==> config.mk <==
export PLATFORM = ihp-sg13g2
export DESIGN_NAME = minimac3_slotctl
export DESIGN_NICKNAME = d
export VERILOG_FILES = /design/src/rtl/minimac3_slotctl.sv
export SDC_FILE = /design/constraint.sdc
export NUM_CORES = 1
export LEC_CHECK = 0
export ABC_AREA = 1
export BUFFER_PORTS_ARGS = -buffer_cell sg13g2_buf_4
export CAP_MARGIN = 0
export CORE_ASPECT_RATIO = 0.7
export CORE_MARGIN = 20
export CORE_UTILIZATION = 25
export CTS_CLUSTER_DIAMETER = 60
export DETAILED_ROUTE_END_ITERATION = 10
export GPL_ROUTABILITY_DRIVEN = 0
export PLACE_DENSITY_LB_ADDON = 0.12
export SYNTH_ARGS = -nofsm -noshare
export SYNTH_HDL_FRONTEND = slang
export SYNTH_SLANG_ARGS = --single-unit
==> constraint.sdc <==
create_clock -name sys_clk -period 2.8 [get_ports sys_clk]
set_clock_uncertainty 0.2 [all_clocks]
set_input_delay 0.56 -clock sys_clk [delete_from_list [all_inputs] [get_ports sys_clk]]
set_output_delay 0.56 -clock sys_clk [all_outputs]
set_load 0.01 [all_outputs]
==> src/rtl/minimac3_slotctl.sv <==
// Two-slot RX buffer ownership tracker with an in-order completion queue,
// plus a single-frame TX handshake FSM with a timeout watchdog.
module minimac3_slotctl #(
   parameter logic [15:0] TX_TIMEOUT = 16'd50000
) (
   input  logic        sys_clk,
   input  logic        sys_rst,
   input  logic [1:0]  arm,
   output logic [1:0]  rx_ready,
   input  logic [1:0]  rx_done,
   input  logic [10:0] rx_count_0,
   input  logic [10:0] rx_count_1,
   output logic        rx_avail,
   output logic        rx_slot,
   output logic [10:0] rx_len,
   input  logic        rx_pop,
   output logic [1:0]  slot_state_0,
   output logic [1:0]  slot_state_1,
   output logic        rx_err,
   input  logic        tx_req,
   input  logic [10:0] tx_len,
   output logic        tx_start,
   output logic [10:0] tx_count,
   input  logic        tx_done,
   output logic        tx_busy,
   output logic        tx_timeout,
   output logic        irq
);

   localparam int unsigned LEN_W = 11;
   localparam int unsigned TMR_W = 16;

   typedef enum logic [1:0] {
      SLOT_IDLE  = 2'b00,
      SLOT_ARMED = 2'b01,
      SLOT_FULL  = 2'b10
   } slot_t;

   typedef enum logic [1:0] {
      TX_IDLE  = 2'b00,
      TX_START = 2'b01,
      TX_WAIT  = 2'b10
   } tx_t;

   logic [1:0]            idle;
   logic [1:0]            armed;
   logic [1:0]            push;
   logic [1:0][1:0]       st_v;
   logic [1:0][LEN_W-1:0] cnt_in;
   logic [1:0][LEN_W-1:0] len_nx;

   // Completion FIFO: two slot indices, head in q0
   logic [1:0] fcnt;
   logic       q0;
   logic       q1;
   logic [1:0] fcnt_nx;
   logic       q0_nx;
   logic       q1_nx;
   logic       pop_ok;
   logic       avail_nx;
   logic [LEN_W-1:0] len_head_nx;

   assign cnt_in = {rx_count_1, rx_count_0};
   assign pop_ok = rx_pop & (fcnt != 2'd0);
   assign push   = rx_done & armed;

   for (genvar g = 0; g < 2; g++) begin : g_slot
      slot_t            st;
      logic [LEN_W-1:0] len;

      assign idle[g]   = (st == SLOT_IDLE);
      assign armed[g]  = (st == SLOT_ARMED);
      assign st_v[g]   = st;
      assign len_nx[g] = push[g] ? cnt_in[g] : len;

      // A slot leaves FULL only when it is the head being popped
      always_ff @(posedge sys_clk or posedge sys_rst) begin
         if (sys_rst) begin
            st  <= SLOT_IDLE;
            len <= '0;
         end else begin
            len <= len_nx[g];
            case (st)
               SLOT_IDLE:  if (arm[g]) st <= SLOT_ARMED;
               SLOT_ARMED: if (rx_done[g]) st <= SLOT_FULL;
               SLOT_FULL:  if (pop_ok && (q0 == 1'(g))) st <= SLOT_IDLE;
               default:    st <= SLOT_IDLE;
            endcase
         end
      end
   end

   assign slot_state_0 = st_v[0];
   assign slot_state_1 = st_v[1];

   // Pop first, then pushes in slot order; a slot is never queued twice
   always_comb begin
      fcnt_nx = fcnt;
      q0_nx   = q0;
      q1_nx   = q1;
      if (pop_ok) begin
         q0_nx   = q1;
         fcnt_nx = fcnt - 2'd1;
      end
      if (push[0]) begin
         if (fcnt_nx == 2'd0) q0_nx = 1'b0;
         else                 q1_nx = 1'b0;
         fcnt_nx = fcnt_nx + 2'd1;
      end
      if (push[1]) begin
         if (fcnt_nx == 2'd0) q0_nx = 1'b1;
         else                 q1_nx = 1'b1;
         fcnt_nx = fcnt_nx + 2'd1;
      end
   end

   assign avail_nx    = (fcnt_nx != 2'd0);
   assign len_head_nx = q0_nx ? len_nx[1] : len_nx[0];

   // TX control terms shared by the FSM and the irq register
   tx_t              tst;
   logic [TMR_W-1:0] timer;
   logic             tx_irq;
   logic             tx_accept;
   logic             tx_expire;
   logic             tx_irq_nx;

   assign tx_accept = (tst == TX_IDLE) & tx_req & (tx_len != '0);
   assign tx_expire = (tst == TX_WAIT) & (timer == TMR_W'(TX_TIMEOUT - 16'd1));
   assign tx_irq_nx = ((tst == TX_WAIT) & (tx_done | tx_expire)) ? 1'b1 :
                      tx_accept ? 1'b0 : tx_irq;

   always_ff @(posedge sys_clk or posedge sys_rst) begin
      if (sys_rst) begin
         fcnt     <= '0;
         q0       <= 1'b0;
         q1       <= 1'b0;
         rx_avail <= 1'b0;
         rx_slot  <= 1'b0;
         rx_len   <= '0;
         rx_ready <= '0;
         rx_err   <= 1'b0;
         irq      <= 1'b0;
      end else begin
         fcnt     <= fcnt_nx;
         q0       <= q0_nx;
         q1       <= q1_nx;
         rx_avail <= avail_nx;
         rx_slot  <= avail_nx ? q0_nx : 1'b0;
         rx_len   <= avail_nx ? len_head_nx : '0;
         rx_ready <= arm & idle;
         rx_err   <= (|(arm & ~idle)) | (|(rx_done & ~armed));
         irq      <= avail_nx | tx_irq_nx;
      end
   end

   // TX handshake FSM; tx_done takes priority over the timeout
   always_ff @(posedge sys_clk or posedge sys_rst) begin
      if (sys_rst) begin
         tst        <= TX_IDLE;
         timer      <= '0;
         tx_count   <= '0;
         tx_start   <= 1'b0;
         tx_busy    <= 1'b0;
         tx_timeout <= 1'b0;
         tx_irq     <= 1'b0;
      end else begin
         tx_start   <= 1'b0;
         tx_timeout <= 1'b0;
         tx_irq     <= tx_irq_nx;
         case (tst)
            TX_IDLE: begin
               tx_busy <= 1'b0;
               if (tx_accept) begin
                  tx_count <= tx_len;
                  tx_start <= 1'b1;
                  tx_busy  <= 1'b1;
                  tst      <= TX_START;
               end
            end
            TX_START: begin
               timer <= '0;
               tst   <= TX_WAIT;
            end
            TX_WAIT: begin
               if (tx_done) begin
                  tx_busy <= 1'b0;
                  tst     <= TX_IDLE;
               end else if (tx_expire) begin
                  tx_timeout <= 1'b1;
                  tx_busy    <= 1'b0;
                  tst        <= TX_IDLE;
               end else begin
                  timer <= timer + TMR_W'(1);
               end
            end
            default: begin
               tx_busy <= 1'b0;
               tst     <= TX_IDLE;
            end
         endcase
      end
   end

endmodule

==> ihp-sg13g2_excerpts/config.mk <==
# From ihp-sg13g2/config.mk (excerpt)
# The design's config.mk overrides what is set with ?=.
export DONT_USE_CELLS += \
sg13g2_lgcp_1 \
sg13g2_sighold \
sg13g2_slgcp_1 \
sg13g2_dfrbp_2
export CORE_MARGIN ?= 17.5
export PLACE_DENSITY ?= 0.65
export MIN_ROUTING_LAYER    ?= Metal2
export MAX_ROUTING_LAYER    ?= Metal5
==> ihp-sg13g2_excerpts/tech.lef <==
# From ihp-sg13g2/lef/sg13g2_tech.lef (excerpt)
LAYER Metal1
  TYPE ROUTING ;
  DIRECTION HORIZONTAL ;
  PITCH 0.42 ;
  WIDTH 0.16 ;
END Metal1
LAYER Metal2
  TYPE ROUTING ;
  DIRECTION VERTICAL ;
  PITCH 0.48 ;
  WIDTH 0.20 ;
END Metal2
LAYER Metal3
  TYPE ROUTING ;
  DIRECTION HORIZONTAL ;
  PITCH 0.42 ;
  WIDTH 0.20 ;
END Metal3
LAYER Metal4
  TYPE ROUTING ;
  DIRECTION VERTICAL ;
  PITCH 0.48 ;
  WIDTH 0.20 ;
END Metal4
LAYER Metal5
  TYPE ROUTING ;
  DIRECTION HORIZONTAL ;
  PITCH 0.42 ;
  WIDTH 0.20 ;
END Metal5
# From ihp-sg13g2/lef/sg13g2_stdcell.lef (excerpt)
SITE CoreSite
  CLASS CORE ;
  SIZE 0.48 BY 3.78 ;
END CoreSite
==> ihp-sg13g2_excerpts/setRC.tcl <==
# From ihp-sg13g2/setRC.tcl (excerpt)
# Resistance in kohm and capacitance in pF, per um of wire. Final timing uses extracted values instead.
set_layer_rc -layer Metal2 -resistance 2.53519E-03 -capacitance 1.69121E-04
set_layer_rc -layer Metal3 -resistance 1.54329E-03 -capacitance 1.82832E-04
set_layer_rc -layer Metal4 -resistance 6.31424E-04 -capacitance 1.66454E-04
set_layer_rc -layer Metal5 -resistance 6.84051E-04 -capacitance 8.57431E-05
set_wire_rc -signal -resistance 2.07259E-03 -capacitance 1.73072E-04
set_wire_rc -clock -resistance 2.48603E-03 -capacitance 1.44812E-04
==> ihp-sg13g2_excerpts/cells.lib <==
/* An excerpt, not the whole library; the values are those that the flow read. It holds, for a
   selection of cell families, the type with the most instances after synthesis of run 1. It also
   covers part of the worst setup path after layout of run 1. Some of that path's arcs have their
   delay table, in full. Of an arc's conditions, only those that set its delay on the path are kept.
   Further tables are examples, with their first few index points only. Other cells, attributes and
   tables are omitted. */
/* ihp-sg13g2/lib/sg13g2_stdcell_typ_1p20V_25C.lib */
library (sg13g2_stdcell_typ_1p20V_25C) {
  delay_model : table_lookup;
  capacitive_load_unit (1,pf);
  leakage_power_unit : "1pW";
  time_unit : "1ns";
  voltage_unit : "1V";
  input_threshold_pct_fall : 50;
  input_threshold_pct_rise : 50;
  nom_temperature : 25;
  nom_voltage : 1.2;
  output_threshold_pct_fall : 50;
  output_threshold_pct_rise : 50;
  slew_lower_threshold_pct_fall : 20;
  slew_lower_threshold_pct_rise : 20;
  slew_upper_threshold_pct_fall : 80;
  slew_upper_threshold_pct_rise : 80;
  operating_conditions (sg13g2_stdcell_typ_1p20V_25C) {
    process : 1;
    temperature : 25;
    voltage : 1.2;
  }
  power_lut_template (POWER_7x7ds1) {
    variable_1 : input_transition_time;
    variable_2 : total_output_net_capacitance;
  }
  lu_table_template (TIMING_DELAY_7x7ds1) {
    variable_1 : input_net_transition;
    variable_2 : total_output_net_capacitance;
  }
  power_lut_template (passive_POWER_7x1ds1) {
    variable_1 : input_transition_time;
  }
  cell (sg13g2_a21oi_1) {
    area : 9.072;
    cell_leakage_power : 114.477;
    pin (Y) {
      direction : "output";
      function : "!((A1*A2)+B1)";
      timing () {
        related_pin : "B1";
        timing_sense : negative_unate;
        timing_type : combinational;
        when : "(A1 * !A2)";
        cell_fall (TIMING_DELAY_7x7ds1) {
          index_1 ("0.0186, 0.0966, 0.174, 0.3294, 0.6408, 1.263, 2.5074");
          index_2 ("0.001, 0.0234, 0.039, 0.0648, 0.108, 0.18, 0.3");
          values ( \
            "0.0222611, 0.0743531, 0.10908, 0.166455, 0.262454, 0.422416, 0.68893", \
            "0.0440485, 0.120523, 0.158282, 0.216673, 0.31273, 0.47274, 0.739557", \
            "0.0556424, 0.155019, 0.199287, 0.263072, 0.361697, 0.521813, 0.78804", \
            "0.0705636, 0.206756, 0.263456, 0.340963, 0.451861, 0.618426, 0.885465", \
            "0.0902977, 0.282609, 0.35997, 0.462048, 0.600134, 0.793414, 1.07854", \
            "0.11463, 0.387467, 0.498386, 0.638619, 0.826027, 1.07259, 1.41312", \
            "0.142128, 0.521548, 0.682962, 0.887897, 1.14802, 1.48885, 1.93339" \
          );
        }
      }
    }
    pin (A1) {
      direction : "input";
      capacitance : 0.00301392;
    }
    pin (A2) {
      direction : "input";
      capacitance : 0.00304949;
    }
    pin (B1) {
      direction : "input";
      capacitance : 0.00287829;
    }
  }
  cell (sg13g2_buf_4) {
    area : 14.5152;
    pin (X) {
      direction : "output";
      function : "A";
      timing () {
        related_pin : "A";
        timing_sense : positive_unate;
        timing_type : combinational;
        cell_rise (TIMING_DELAY_7x7ds1) {
          index_1 ("0.0186, 0.0966, 0.174, 0.3294, 0.6408, 1.263, 2.5074");
          index_2 ("0.001, 0.0936, 0.156, 0.2592, 0.432, 0.72, 1.2");
          values ( \
            "0.0708627, 0.146472, 0.190494, 0.262318, 0.382614, 0.582578, 0.915767", \
            "0.112562, 0.189354, 0.233147, 0.305124, 0.425221, 0.625319, 0.958699", \
            "0.142069, 0.221334, 0.264958, 0.336668, 0.456993, 0.657009, 0.989728", \
            "0.186016, 0.270647, 0.313167, 0.384914, 0.504516, 0.704125, 1.03711", \
            "0.250398, 0.343617, 0.387176, 0.458528, 0.576566, 0.774763, 1.10751", \
            "0.343592, 0.452729, 0.497676, 0.567669, 0.685707, 0.882699, 1.21466", \
            "0.476174, 0.609273, 0.659483, 0.731131, 0.84833, 1.04444, 1.3752" \
          );
        }
      }
    }
    pin (A) {
      direction : "input";
      capacitance : 0.00370215;
    }
  }
  cell (sg13g2_dfrbpq_1) {
    area : 48.9888;
    cell_leakage_power : 510.516;
    pin (Q) {
      direction : "output";
      function : "IQ";
    }
    pin (CLK) {
      direction : "input";
      capacitance : 0.00276968;
      internal_power () {
        rise_power (passive_POWER_7x1ds1) {
          index_1 ("0.0186, 0.0966, 0.174");
          values ( \
            "0.0110468, 0.0106605, 0.0106869" \
          );
        }
      }
    }
    pin (D) {
      direction : "input";
      capacitance : 0.00141962;
    }
    pin (RESET_B) {
      direction : "input";
      capacitance : 0.00508666;
    }
    ff (IQ,IQN) {
      clear : "RESET_B'";
      clocked_on : "CLK";
      next_state : "D";
    }
  }
  cell (sg13g2_inv_1) {
    area : 5.4432;
    cell_leakage_power : 63.0032;
    pin (Y) {
      direction : "output";
      function : "!(A)";
    }
    pin (A) {
      direction : "input";
      capacitance : 0.00286745;
    }
  }
  cell (sg13g2_mux2_1) {
    area : 18.144;
    cell_leakage_power : 246.339;
    pin (X) {
      direction : "output";
      function : "(!S*A0)+(S*A1)";
      internal_power () {
        related_pin : "S";
        rise_power (POWER_7x7ds1) {
          index_1 ("0.0186, 0.0966");
          index_2 ("0.001, 0.0234, 0.039");
          values ( \
            "0.00907677, 0.00945737, 0.00948487", \
            "0.00898543, 0.00934673, 0.00940513" \
          );
        }
      }
    }
    pin (A0) {
      direction : "input";
      capacitance : 0.00278055;
    }
    pin (A1) {
      direction : "input";
      capacitance : 0.00288461;
    }
    pin (S) {
      direction : "input";
      capacitance : 0.00505031;
    }
  }
  cell (sg13g2_nand2_1) {
    area : 7.2576;
    cell_leakage_power : 81.2456;
    pin (Y) {
      direction : "output";
      function : "!(A*B)";
    }
    pin (A) {
      direction : "input";
      capacitance : 0.00288593;
    }
    pin (B) {
      direction : "input";
      capacitance : 0.00297812;
    }
  }
  cell (sg13g2_nor3_2) {
    area : 16.3296;
    pin (Y) {
      direction : "output";
      function : "!(A+B+C)";
      timing () {
        related_pin : "C";
        timing_sense : negative_unate;
        timing_type : combinational;
        cell_rise (TIMING_DELAY_7x7ds1) {
          index_1 ("0.0186, 0.0966, 0.174, 0.3294, 0.6408, 1.263, 2.5074");
          index_2 ("0.001, 0.0468, 0.078, 0.1296, 0.216, 0.36, 0.6");
          values ( \
            "0.0462979, 0.253526, 0.390759, 0.617562, 0.997037, 1.62928, 2.68308", \
            "0.0695274, 0.282839, 0.420789, 0.648393, 1.02916, 1.66096, 2.71514", \
            "0.0837911, 0.313448, 0.451341, 0.678827, 1.05892, 1.69223, 2.74592", \
            "0.103388, 0.372808, 0.514885, 0.74282, 1.1224, 1.75539, 2.80949", \
            "0.131708, 0.469908, 0.631673, 0.872589, 1.25616, 1.88833, 2.94145", \
            "0.171893, 0.606864, 0.806901, 1.08925, 1.50625, 2.1514, 3.20189", \
            "0.229713, 0.794729, 1.05377, 1.40776, 1.91268, 2.63493, 3.73142" \
          );
        }
      }
    }
    pin (A) {
      direction : "input";
      capacitance : 0.00575969;
    }
    pin (B) {
      direction : "input";
      capacitance : 0.0057518;
    }
    pin (C) {
      direction : "input";
      capacitance : 0.00557185;
    }
  }
}
Word-level counts from Yosys, hierarchy flattened --
Index checks and enable logic that the tools add are counted.
Storage, ports and cells: logic and storage cells 118, bits of input ports 42, output and inout bits 35, flip-flop bits (word level) 80
Operators by class: reductions and logical operators 19, bitwise gates (word level) 16, mux-type cells 42, equal/unequal tests 17, add/subtract/negate cells 4
Operators by type and width (count):
- $mux W11 | 4
- $mux W16 | 2
- $pmux W16 S2 | 1
- $mux W2 | 12
- $mux W1 | 19
- $ne A2 B2 Y1 const B | 9
- $pmux W2 S3 | 3
- $add A16 B1 Y16 const B | 1
- $eq A16 B16 Y1 const B | 1
- $reduce_bool A11 Y1 | 1
- $logic_not A2 Y1 | 5
- $reduce_and A3 Y1 | 3
- $and A2 B2 Y2 | 4
- $eq A2 B1 Y1 const B | 3
- $eq A2 B2 Y1 const B | 3
- $reduce_and A2 Y1 | 3
- $reduce_bool A2 Y1 | 3
- $and A1 B1 Y1 | 5
- $add A2 B1 Y2 const B | 2
- $not A2 Y2 | 2
- $reduce_or A2 Y1 | 2
- $ne A3 B3 Y1 const B | 1
- $or A1 B1 Y1 | 3
- $pmux W1 S3 | 1
- other kinds (3) | 5

Longest topological paths before layout --
Gate-level depths: netlist of run 1.
depth in word-level cells 10, mapped depth 11, depth with buffers taken out 10

Least setup slack after synthesis of run 1 --
OpenSTA, ideal clock, no wires.
kind input -> register, start input port rx_done[0], end register irq, required time 2.479 ns, library setup time 0.121 ns, stages 9, slack 1.112 ns, path buffers 1, arrival time 1.367 ns, path through inv_1 > nor3_2 > inv_2 > xnor2_1 > xnor2_1 > nand3_1 > inv_2 > buf_8 > nand2_2
On the way: longest elaborated chain between the ends 6
RTL lines:
- start, declared | RTL line 10 | input logic [1:0] rx_done,
- $and A2 B2 Y2 * | RTL line 65 | assign push = rx_done & armed;
- $mux W2 * | RTL line 105 | if (push[0]) begin
- $add A2 B1 Y2 | RTL line 113 | fcnt_nx = fcnt_nx + 2'd1;
- $mux W2 * | RTL line 110 | if (push[1]) begin
- $reduce_bool A2 Y1 * | RTL line 117 | assign avail_nx = (fcnt_nx != 2'd0);
- net avail_nx | RTL line 60 | logic avail_nx;
- $or A1 B1 Y1 * | RTL line 153 | irq <= avail_nx | tx_irq_nx;
- end signal, assigned | RTL line 153
- end, declared | RTL line 27 | output logic irq
Mark *: on every way through the listed nets, which the timed path passes. The rest lies on a longest branch. A chain may end at the register's enable or synchronous reset.

Worst setup path in the final report of run 1 --
start input port rx_done[0], end register rx_len[4]
On the way: elaborated cells between the ends (all ways) 12, classes of those cells add/sub (1); mux (8); bitwise (1); reduce/logical (2)
RTL lines:
- $and A2 B2 Y2 * | RTL line 65
- $mux W2 * | RTL line 105
- $add A2 B1 Y2 | RTL line 113
- $mux W2 * | RTL line 110
- $reduce_bool A2 Y1 * | RTL line 117
- net avail_nx | RTL line 60
- $mux W11 * | RTL line 150 | rx_len <= avail_nx ? len_head_nx : '0;
- end signal, assigned | RTL line 150
- end, declared | RTL line 15 | output logic [10:0] rx_len,
Marks and branches as above.

Use of the excerpt's cells after synthesis of run 1 --
Cells by type:
- dfrbpq_1 | count 80, area of all instances 3919.1 sq um
- nand2_1 | count 44, area of all instances 319.3 sq um
- inv_1 | count 40, area of all instances 217.7 sq um
- mux2_1 | count 22, area of all instances 399.2 sq um
- a21oi_1 | count 22, area of all instances 199.6 sq um
- nor3_2 | count 3, area of all instances 49.0 sq um
- buf_4 | count 2, area of all instances 29.0 sq um
- types not in the excerpt (22) | count 131, area of all instances 1251.7 sq um
- all cells | count 344, area of all instances 6384.6 sq um

Worst setup path after layout of run 1, arc by arc --
With extracted wires. A load is pins plus wire; the timer also models wire resistance, so a delay can differ from the table's value at that load.
Launch: kind input -> register, arrival at the input port 0.5600 ns
Arc by arc:
- buf_4 | timing arc A -> X, edges rise -> rise, wire delay to the input 0.0001 ns, slew at the input 0.0002 ns, fanout 3, load capacitance 0.0126 pF, cell delay 0.0704 ns, arrival at the output 0.6305 ns
- inv_1 | timing arc A -> Y, edges rise -> fall, wire delay to the input 0.0001 ns, slew at the input 0.0289 ns, fanout 1, load capacitance 0.0064 pF, cell delay 0.0359 ns, arrival at the output 0.6666 ns
- nor3_2 | timing arc C -> Y, edges fall -> rise, wire delay to the input 0.0001 ns, slew at the input 0.0271 ns, fanout 7, load capacitance 0.0499 pF, cell delay 0.2693 ns, arrival at the output 0.9359 ns
- inv_2 | timing arc A -> Y, edges rise -> fall, wire delay to the input 0.0010 ns, slew at the input 0.3349 ns, fanout 3, load capacitance 0.0156 pF, cell delay 0.1016 ns, arrival at the output 1.0385 ns
- xnor2_1 | timing arc A -> Y, edges fall -> rise, wire delay to the input 0.0001 ns, slew at the input 0.0769 ns, fanout 4, load capacitance 0.0240 pF, cell delay 0.2138 ns, arrival at the output 1.2524 ns
- xnor2_1 | timing arc B -> Y, edges rise -> rise, wire delay to the input 0.0003 ns, slew at the input 0.2206 ns, fanout 2, load capacitance 0.0082 pF, cell delay 0.1547 ns, arrival at the output 1.4074 ns
- nand3_1 | timing arc A -> Y, edges rise -> fall, wire delay to the input 0.0001 ns, slew at the input 0.1232 ns, fanout 2, load capacitance 0.0114 pF, cell delay 0.1462 ns, arrival at the output 1.5537 ns
- inv_2 | timing arc A -> Y, edges fall -> rise, wire delay to the input 0.0002 ns, slew at the input 0.1258 ns, fanout 6, load capacitance 0.0258 pF, cell delay 0.0919 ns, arrival at the output 1.6458 ns
- buf_1 | timing arc A -> X, edges rise -> rise, wire delay to the input 0.0004 ns, slew at the input 0.0779 ns, fanout 8, load capacitance 0.0402 pF, cell delay 0.1876 ns, arrival at the output 1.8338 ns
- a21oi_1 | timing arc B1 -> Y, edges rise -> fall, wire delay to the input 0.0004 ns, slew at the input 0.1686 ns, fanout 1, load capacitance 0.0025 pF, cell delay 0.0614 ns, arrival at the output 1.8956 ns
End of the path: arrival time 1.8956 ns, required time 2.7668 ns, slack 0.8712 ns

==> metrics.yaml, run 1 <==
outcome:
  outcome: "complete, but fails checks"
  failed_checks: "max-fanout violations"
power_and_ir_drop:
  ir_worst_vdd_v: 0.005855
  p_leak_nw: 1072
  cellPowerDensity_mw_per_mm2: 560.5
  finalPower_mw: 4.641
clock_tree:
  clk_pin_slew_ns: 0.03
  clockBufferDepth: 2
  clock_sinks: 80
  hold_buffers: 0
  cts_root_buffer: "buf_8"
  cts_setup_buffers: 0
  cts-htree-levels: 4
  cts_resized: 0
  clk-insertion-delay-late_ns: 0.29
  cts_tree: "built"
  cts_made_buffers: 17
synthesis:
  synth_cells: 344
  synth_seq_cells: 80
  synth_area_mm2: 0.006385
  synth_warnings: 1
  yosysSeqAreaShare: 0.6138
  synth_top_area_frac: 0.6138
  mappedNetlistNets: 386
  synth.area.top_cells: "dfrbpq_1 (61%), mux2_1 (6.3%), nand2_1 (5.0%)"
  ys_types: 29
  synth.avg_cell_area_um2: 18.56
  synth_top_area_cell: "dfrbpq_1"
timing:
  fin_crit_sh: 0.6889
  hold_viol: 0
  max_freq_mhz: 518.4
  relSlewSlack: 0.8664
  fin_crit_ns: 1.929
  fin_setup_tns_ns: 0
  finalMaxSlewViolations: 0
  drv_fanout: 1
  holdWs_ns: 0.09351
  setup_viol: 0
  grt_setup_unrepaired: "no"
  setup_slack_ns: 0.8712
  max_slew.worst_pin.slew_ns: 0.3349
global_routing:
  grt_pass1_vias: 2987
  antenna_found_initial: 0
  groute.usage.overall: 0.04524
  grt_start_max_net_pins: 17
  grt_pass1_wl_um: 20430
  grt_overflow: 0
setup_path:
  path_buf_inv: 5
  cp_top_family: "buffers and inverters"
  worst-endpoint-arrival_ns: 1.90
  worstSetupPathType: "in2reg"
  crit_required_ns: 2.77
  crit_fanout: 8
  critPathCaptureType: "flop"
  slowest_delay_ns: 0.27
  critPathLaunchType: "input pin"
  crit_chain: "buf_4 -> inv_1 -> nor3_2 -> inv_2 -> xnor2_1 -> xnor2_1 -> nand3_1 -> inv_2 -> buf_1 -> a21oi_1"
  slowest_stage: "nor3_2"
routing:
  dr.pass1.iters: 4
  drt-vias-per-instance: 5.776
  antenna_left: 0
  drc: 0
  first_iter_violations: 73
  wire_per_inst_um: 28.86
  vias: 2599
  routed_wl_um: 12990
final_layout:
  num_antenna_cells: 0
  area_growth_pct: 29.67
  multi_input_area_mm2: 0.002087
  layout-drive-gt1-share: 0.2444
  nFillCells: 1581
  nets: 494
  ff_latch_area_mm2: 0.003919
place:
  io_buffers: 76
  hpwl_um: 10420
  place_ws_ns: 0.5269
die:
  die_x_um: 231.0
  pin_count: 77
  fp-row-count: 34
  die_h_um: 173.7
  core-area_mm2: 0.02449
  dieArea_mm2: 0.04013
  n_tap_cell: 0
  start_util: 0.2607
worst_hold_path:
  min_path_type: "reg2reg"
job:
  max-cap-violations: 0
-- flip-flops by register name, summed over array words and instances (netlist names), 2 cells and up --
signal and flops:
slot_state_0 2, rx_ready 2, g_slot.len 22, tx_count 11, slot_state_1 2, fcnt 2
timer 16, tst 2, rx_len 11
-- cell families (layout without fill, tap and decap cells) --
family | after synthesis | after routing | synth area share
AND/OR/NAND/NOR | 133 | 133 | 0.1807
flip-flops | 80 | 80 | 0.6138
buffers and inverters | 55 | 161 | 0.05939
AO/OA/AOI/OAI | 51 | 51 | 0.07669
multiplexers | 22 | 22 | 0.06252
XOR/XNOR | 3 | 3 | 0.006820
-- layer usage --
metal | part of all wire | track usage | up-vias | routed length, um
Metal1 | - | - | 1405 | -
Metal2 | 0.49 | 0.09919 | 1186 | 6308
Metal3 | 0.51 | 0.08314 | 8 | 6649
Metal4 | 0.0022 | 0 | 0 | 29
Metal5 | 0 | 0 | - | 0
-- power by group --
part	switching [mW]	internal [mW]	total (mW)
combinational	0.582	0.536	1.12
clock	0.368	0.854	1.22
sequential	0.127	2.17	2.30
-- cell usage in the layout, fill, tap and decap left out --
cell	Yosys	final
nand4_1	2	2
o21ai_1	19	19
nor3_1	5	5
nor4_1	2	2
nand3_1	24	24
buf_4	2	76
a22oi_1	6	6
a21oi_1	22	22
nand2b_1	17	17
a21o_1	3	3
buf_1	4	24
inv_1	40	40
or2_1	1	1
nor2b_1	3	3
xnor2_1	3	3
nor3_2	3	3
nand2_1	44	44
inv_2	4	4
nor2_1	19	19
mux2_1	22	22
nand2_2	5	5
nand3b_1	2	2
and3_1	2	2
nor2_2	3	3
a21oi_2	1	1
dfrbpq_1	80	80
nor2b_2	1	1
buf_16	0	16
buf_8	2	1
-- through the flow --
step | util | instances | area (um2)
2_1_floorplan | - | 344 | 6385
3_3_place_gp | 0.3075 | 433 | 7530
3_5_place_dp | 0.3075 | 433 | 7530
4_1_cts | 0.3381 | 450 | 8279
5_1_grt | 0.3381 | 450 | 8279
6_report | 0.3381 | 450 | 8279
-- path summary, 6_finish.rpt --
| check | startpoint | end | slack, ns | cells past startpoint |
|---|---|---|---|---|
| max | rx_done[0] | rx_len[4] | 0.87 | 10 |
| min | timer[15] | timer[15] | 0.09 | 2 |
| max reg2reg | slot_state_0[0] | rx_len[4] | 0.97 | 9 |
| min reg2reg | timer[15] | timer[15] | 0.09 | 2 |
| max in group asynchronous | sys_rst | g_slot[1].len[8] | 1.46 | 4 |
| min in group asynchronous | sys_rst | g_slot[0].len[4] | 0.41 | 2 |
-- cell usage after synthesis --
cell type / number
inv_2: 4
xnor2_1: 3
buf_8: 2
buf_1: 4
nor2_1: 19
nor3_2: 3
a21oi_2: 1
nand2_2: 5
mux2_1: 22
nor2_2: 3
o21ai_1: 19
a21oi_1: 22
dfrbpq_1: 80
nor4_1: 2
and3_1: 2
buf_4: 2
a21o_1: 3
nand2b_1: 17
buf_2: 3
inv_1: 40
nor2b_2: 1
nand3_1: 24
nor3_1: 5
or2_1: 1
nand4_1: 2
nand2_1: 44
nand3b_1: 2
a22oi_1: 6
nor2b_1: 3
-- cell type report --
| cell class | count | share of cell area |
|---|---|---|
| flip-flops and latches | 80 | 0.4734 |
| multi-input cells | 209 | 0.2520 |
| repair buffers | 100 | 0.1543 |
| clock buffers | 17 | 0.09051 |
| inverters | 44 | 0.02980 |
-- tightest hold or removal path, stage by stage (launching register included) --
cell and delay [ns]:
dfrbpq_1 0.18, nand3_1 0.04, nand2_1 0.04
No activity file was read; power rests on OpenSTA's default activity.
==> run 2, diff against run 1 <==
- clock period: 2.8 -> 1.8 ns (I/O delays scaled with it)
==> run 2 against run 1 <==
The flow still finishes with violations (max-fanout violations). Power grew 59%. Count of clock-buffer cells in the layout is the same. Global-route usage grew 0.052 points. Utilization grew 0.93 points. Cell count grew 3.8%. Wire length grew 0.59%. Final area grew 2.8%. Combinational power grew 71%. Largest cell class unchanged.
==> metrics.yaml, run 2 (synthesized netlist as in run 1, its figures left out) <==
outcome:
  outcome: "complete, but fails checks"
  failed_checks: "max-fanout violations"
worst_hold_path:
  holdPathStages: 2  # unchanged
  hold_end: "rx_ready[1]"
  hp-start: "arm[1]"
  min_path_type: "in2reg"
die:
  n_tap_cell: 0  # unchanged
  die_x_um: 231.0  # unchanged
  fp-row-count: 34  # unchanged
  die_h_um: 173.7  # unchanged
  dieArea_mm2: 0.04013  # unchanged
  pin_count: 77  # unchanged
  core-area_mm2: 0.02449  # unchanged
  start_util: 0.2607  # unchanged
clock_tree:
  clk-insertion-delay-late_ns: 0.29  # about the same
  clock_sinks: 80  # unchanged
  cts_tree: "built"
  cts_made_buffers: 17  # unchanged
  cts_root_buffer: "buf_8"
  clockBufferDepth: 2  # unchanged
  clk_pin_slew_ns: 0.03  # about the same
  cts-htree-levels: 4  # unchanged
power_and_ir_drop:
  swShare: 0.2304  # -0.001649
  p_clk_frac: 0.257  # -0.007
  finalPower_mw: 7.390  # +59%
  power_switching_mw: 1.702  # +58%
  p_int_mw: 5.687  # +60%
  p_leak_nw: 1061  # -1.0%
  combinationalPowerShare: 0.259  # +0.018
  power_frac_seq: 0.484  # -0.012
  cellPowerDensity_mw_per_mm2: 868.7  # +55%
  ir_worst_vdd_v: 0.007222  # +23%
setup_path:
  r2r-end: "rx_len[6]"
  reg2reg_slack_ns: 0.25  # -0.72 ns
  path_common_cell: "inv_1"
  slowest_delay_ns: 0.19  # -0.08 ns
  cp_top_family: "buffers and inverters"
  slowest_stage: "dfrbpq_1"
  crit_chain: "inv_1 -> nor2_1 -> inv_1 -> nor2_2 -> inv_1 -> buf_1 -> nand2b_1 -> o21ai_1 -> inv_1 -> nand2_1 -> a21oi_1"
  regToRegStartpoint: "slot_state_1[0]"
  crit_fanout: 8  # unchanged
  crit_required_ns: 1.77  # -1.00 ns
  worstSetupPathType: "reg2reg"
  worst-endpoint-arrival_ns: 1.52  # -0.38 ns
  critPathCaptureType: "flop"
  reg2regPathDepth: 11  # +2
  critPathLaunchType: "flop"
  path_buf_inv: 5  # unchanged
timing:
  max_slew.worst_pin.slew_ns: 0.2462  # -0.08872 ns
  max_freq_mhz: 644.2
  setup_slack_ns: 0.2477  # -0.6234 ns
  fin_crit_sh: 0.8624
  setup_viol: 0  # unchanged
  hold_viol: 0  # unchanged
  drv_fanout: 1  # unchanged
  grt_setup_unrepaired: "no"
  finalMaxSlewViolations: 0  # unchanged
  fin_setup_tns_ns: 0  # unchanged
  relSlewSlack: 0.9018  # +0.03539
  fin_crit_ns: 1.552
global_routing:
  grt_pass1_vias: 2975  # -0.40%
  antenna_found_initial: 0  # unchanged
  grt_pass1_wl_um: 20560  # +0.60%
  groute.usage.overall: 0.04576  # +0.0005232
  grt_start_max_net_pins: 17  # unchanged
  grt_overflow: 0  # unchanged
job:
  max-cap-violations: 0  # unchanged
routing:
  vias: 2581  # -0.69%
  drc: 0  # unchanged
  metal2_length_um: 6704  # +6.3%
  routed_wl_um: 13070  # +0.59%
  wire_per_inst_um: 27.98  # -3.1%
  dr.pass1.iters: 4  # unchanged
  drt-vias-per-instance: 5.527  # -4.3%
  wl_metal3_um: 6333  # -4.8%
  first_iter_violations: 53  # -27%
  antenna_left: 0  # unchanged
  wl_metal4_um: 28  # -3.4%
final_layout:
  largest_reg_flops: 22  # unchanged
  area_growth_pct: 33.25
  nets: 511  # +3.4%
  utilization: 0.3474  # +0.009335
  regMostFlops: "g_slot.len"
  reg_top3: "g_slot.len x22, timer x16"
  layout_commonest_cell: "dfrbpq_1"
  num_antenna_cells: 0  # unchanged
  layout_common_cells: "dfrbpq_1 (80), buf_4 (77), nand2_1 (44)"
  layout-drive-gt1-share: 0.2570  # +0.01251
place:
  hpwl_um: 10260  # -1.5%
  io_buffers: 76  # unchanged
  place_ws_ns: 0.02892  # -0.4980 ns
-- run 2: repair_timing --
action                                 4_1_cts  5_1_grt
endpoints found under the hold margin        1        0
setup buffers                                0        0
hold buffers                                 1        0
gates resized for setup                      0        0
-- run 2: final cells by class --
cell class              instances  area, um2
fillers                      1579      15980
flip-flops and latches         80       3919
multi-input cells             209       2087
repair buffers                117       1504
inverters                      44      248.6
clock buffers                  17      749.3
-- run 2: worst max-delay path by stage --
stage	depth (start not counted)	start	endpoint
6_report	11	slot_state_1[0]	rx_len[6]
5_1_grt	11	slot_state_1[0]	rx_len[3]
4_1_cts	11	slot_state_1[0]	rx_len[2]
3_5_place_dp	8	rx_done[0]	rx_len[9]
3_3_place_gp	8	rx_done[0]	rx_len[7]
2_1_floorplan	9	rx_done[0]	irq
-- run 2: worst register-to-register path, stage by stage, from the launching register on --
cell	delay, ns
dfrbpq_1	0.19
inv_1	0.06
nor2_1	0.09
inv_1	0.06
nor2_2	0.17
inv_1	0.19
buf_1	0.18
nand2b_1	0.07
o21ai_1	0.06
inv_1	0.05
nand2_1	0.06
a21oi_1	0.07
-- run 2: power by group through the flow --
stage | registers, mW | clock network, mW | logic [mW]
2_1_floorplan | 3.61 | 0 | 1.08
3_3_place_gp | 3.61 | 0 | 1.97
3_5_place_dp | 3.60 | 0 | 1.96
4_1_cts | 3.59 | 1.95 | 1.97
5_1_grt | 3.63 | 2.03 | 2.15
6_report | 3.57 | 1.90 | 1.92
-- run 2: layer usage --
metal	global-route usage	part of all wire	up-vias
Metal1	-	-	1441
Metal3	0.08120	0.48	8
Metal5	0	0	-
Metal4	0	0.0021	0
Metal2	0.1041	0.51	1132
-- run 2: per-stage QoR --
step | instance area (um2) | hold slack, ns | instances
finish | 8508 | 0.03337 | 467
global route | 8508 | 0.007702 | 467
CTS | 8508 | 0.01468 | 467
detailed placement | 7742 | 0.08735 | 449
global placement | 7742 | 0.08281 | 449
floorplan | 6387 | 0.06784 | 344
==> run 3, diff against run 2 <==
- MAX_ROUTING_LAYER: not set -> Metal4
==> run 3 against run 2 <==
The flow still finishes with violations (max-fanout violations). Register-to-register slack is essentially flat. Critical path depth is the same. Die area is the same. Final area is the same. Worst setup slack lost 0.0052 ns. Maximum frequency shrank 0.33%. Via count grew 0.74%. Non-clock buffer count is the same. Flip-flop and latch count is the same. Power is essentially flat.
==> metrics.yaml, run 3 (synthesized netlist as in run 1, its figures left out) <==
final_layout:
  layout-drive-gt1-share: 0.2570  # unchanged
  nets: 511  # unchanged
  regMostFlops: "g_slot.len"
  nFillCells: 1579  # unchanged
  area_growth_pct: 33.25  # unchanged
  layout_commonest_cell: "dfrbpq_1"
  num_antenna_cells: 0  # unchanged
  largest_reg_flops: 22  # unchanged
  reg_top3: "g_slot.len x22, timer x16"
  layout_common_cells: "dfrbpq_1 (80), buf_4 (77), nand2_1 (44)"
global_routing:
  metal3_usage: 0.08137  # +0.0001681
  grt_overflow: 0  # unchanged
  grtUsagemetal4: 0  # unchanged
  groute.usage.overall: 0.06352  # +0.01776
  grt_busiest_layer: "Metal2"
  grt_pass1_vias: 3007  # +1.1%
  grt_pass1_wl_um: 20540  # about the same
  use_metal2: 0.1040  # -0.0001086
  antenna_found_initial: 0  # unchanged
  grt_start_max_net_pins: 17  # unchanged
clock_tree:
  clk_pin_slew_ns: 0.03  # about the same
  cts_setup_buffers: 0  # unchanged
  cts_root_buffer: "buf_8"
  cts_made_buffers: 17  # unchanged
  hold_buffers: 1  # unchanged
  cts_tree: "built"
  clk-insertion-delay-late_ns: 0.29  # about the same
  clock_sinks: 80  # unchanged
  cts-htree-levels: 4  # unchanged
  cts_resized: 0  # unchanged
  clockBufferDepth: 2  # unchanged
routing:
  drc: 0  # unchanged
  dr.pass1.iters: 4  # unchanged
  drt-vias-per-instance: 5.567  # +0.74%
  vias: 2600  # +0.74%
  first_iter_violations: 59  # +11%
  routed_wl_um: 13100  # +0.23%
  antenna_left: 0  # unchanged
  wire_per_inst_um: 28.04  # +0.23%
setup_path:
  path_common_cell: "inv_1"
  crit_required_ns: 1.77  # about the same
  slowest_stage: "dfrbpq_1"
  worst-endpoint-arrival_ns: 1.52  # about the same
  critPathCaptureType: "flop"
  crit_chain: "inv_1 -> nor2_1 -> inv_1 -> nor2_2 -> inv_1 -> buf_1 -> nand2b_1 -> o21ai_1 -> inv_1 -> nand2_1 -> a21oi_1"
  worstSetupPathType: "reg2reg"
  slowest_delay_ns: 0.19  # about the same
  critPathLaunchType: "flop"
  crit_fanout: 8  # unchanged
power_and_ir_drop:
  cellPowerDensity_mw_per_mm2: 868.3  # about the same
  ir_worst_vdd_v: 0.007199  # -0.32%
  p_leak_nw: 1061  # unchanged
timing:
  drv_fanout: 1  # unchanged
  setup_viol: 0  # unchanged
  grt_setup_unrepaired: "no"
  fin_crit_sh: 0.8653  # +0.002895
  max_slew.worst_pin.slew_ns: 0.2474  # +0.001185 ns
  finalMaxSlewViolations: 0  # unchanged
  fin_crit_ns: 1.557  # +0.005211 ns
  relSlewSlack: 0.9014  # about the same
  holdWs_ns: 0.03343  # +0.00006010 ns
  fin_setup_tns_ns: 0  # unchanged
  max_freq_mhz: 642.1  # -0.33%
  hold_viol: 0  # unchanged
die:
  core-area_mm2: 0.02449  # unchanged
  dieArea_mm2: 0.04013  # unchanged
  n_tap_cell: 0  # unchanged
  die_x_um: 231.0  # unchanged
  fp-row-count: 34  # unchanged
  start_util: 0.2607  # unchanged
  die_h_um: 173.7  # unchanged
  pin_count: 77  # unchanged
place:
  hpwl_um: 10260  # unchanged
  io_buffers: 76  # unchanged
outcome:
  outcome: "complete, but fails checks"
  failed_checks: "max-fanout violations"
job:
  max-cap-violations: 0  # unchanged
worst_hold_path:
  min_path_type: "in2reg"
run 3: cell counts in the layout (fill, tap and decap cells not counted):
Identical to the previous run, type by type.
run 3: critical path: cells and delay by family, from the launching register on:
kind | cells | cell delay, ns
AND/OR/NAND/NOR | 4 | 0.39
buffers and inverters | 5 | 0.54
AO/OA/AOI/OAI | 2 | 0.13
flip-flops | 1 | 0.19
run 3: report_power, final:
group	internal [mW]	switching (mW)
clock network	1.33	0.577
logic	0.977	0.931
registers	3.38	0.191
run 3: cell type report:
| type | count | area [um2] | area share |
|---|---|---|---|
| Clock buffer | 17 | 749.3 | 0.08808 |
| Inverter | 44 | 248.6 | 0.02922 |
| Multi-Input combinational cell | 209 | 2087 | 0.2453 |
| Sequential cell | 80 | 3919 | 0.4607 |
| Timing Repair Buffer | 117 | 1504 | 0.1768 |
run 3: per-stage QoR:
step           instance area (um2)    util  total power [mW]  instances  setup WS, ns
2_1_floorplan                 6387       -             4.683        344        0.3121
3_3_place_gp                  7742  0.3161             5.577        449       0.07113
3_5_place_dp                  7742  0.3161             5.557        449       0.02892
4_1_cts                       8508  0.3474             7.506        467        0.1823
5_1_grt                       8508  0.3474             7.809        467       0.03580
6_report                      8508  0.3474             7.387        467        0.2425
run 3: worst paths after layout:
check                           cells past startpoint            start           to  slack [ns]
worst max-delay path                               11  slot_state_1[0]    rx_len[6]        0.24
worst min-delay path                                2           arm[1]  rx_ready[1]        0.03
worst max register to register                     11  slot_state_1[0]    rx_len[6]        0.24
worst min register to register                      2        timer[15]    timer[15]        0.09
max in group asynchronous                           4          sys_rst      rx_slot        0.83
min in group asynchronous                           2          sys_rst  tx_count[9]        0.17
run 3: routing by layer:
| metal | share of wire | wire, um |
|---|---|---|
| Metal3 | 0.49 | 6354 |
| Metal4 | 0.0028 | 37 |
| Metal5 | 0 | 0 |
| Metal2 | 0.51 | 6703 |
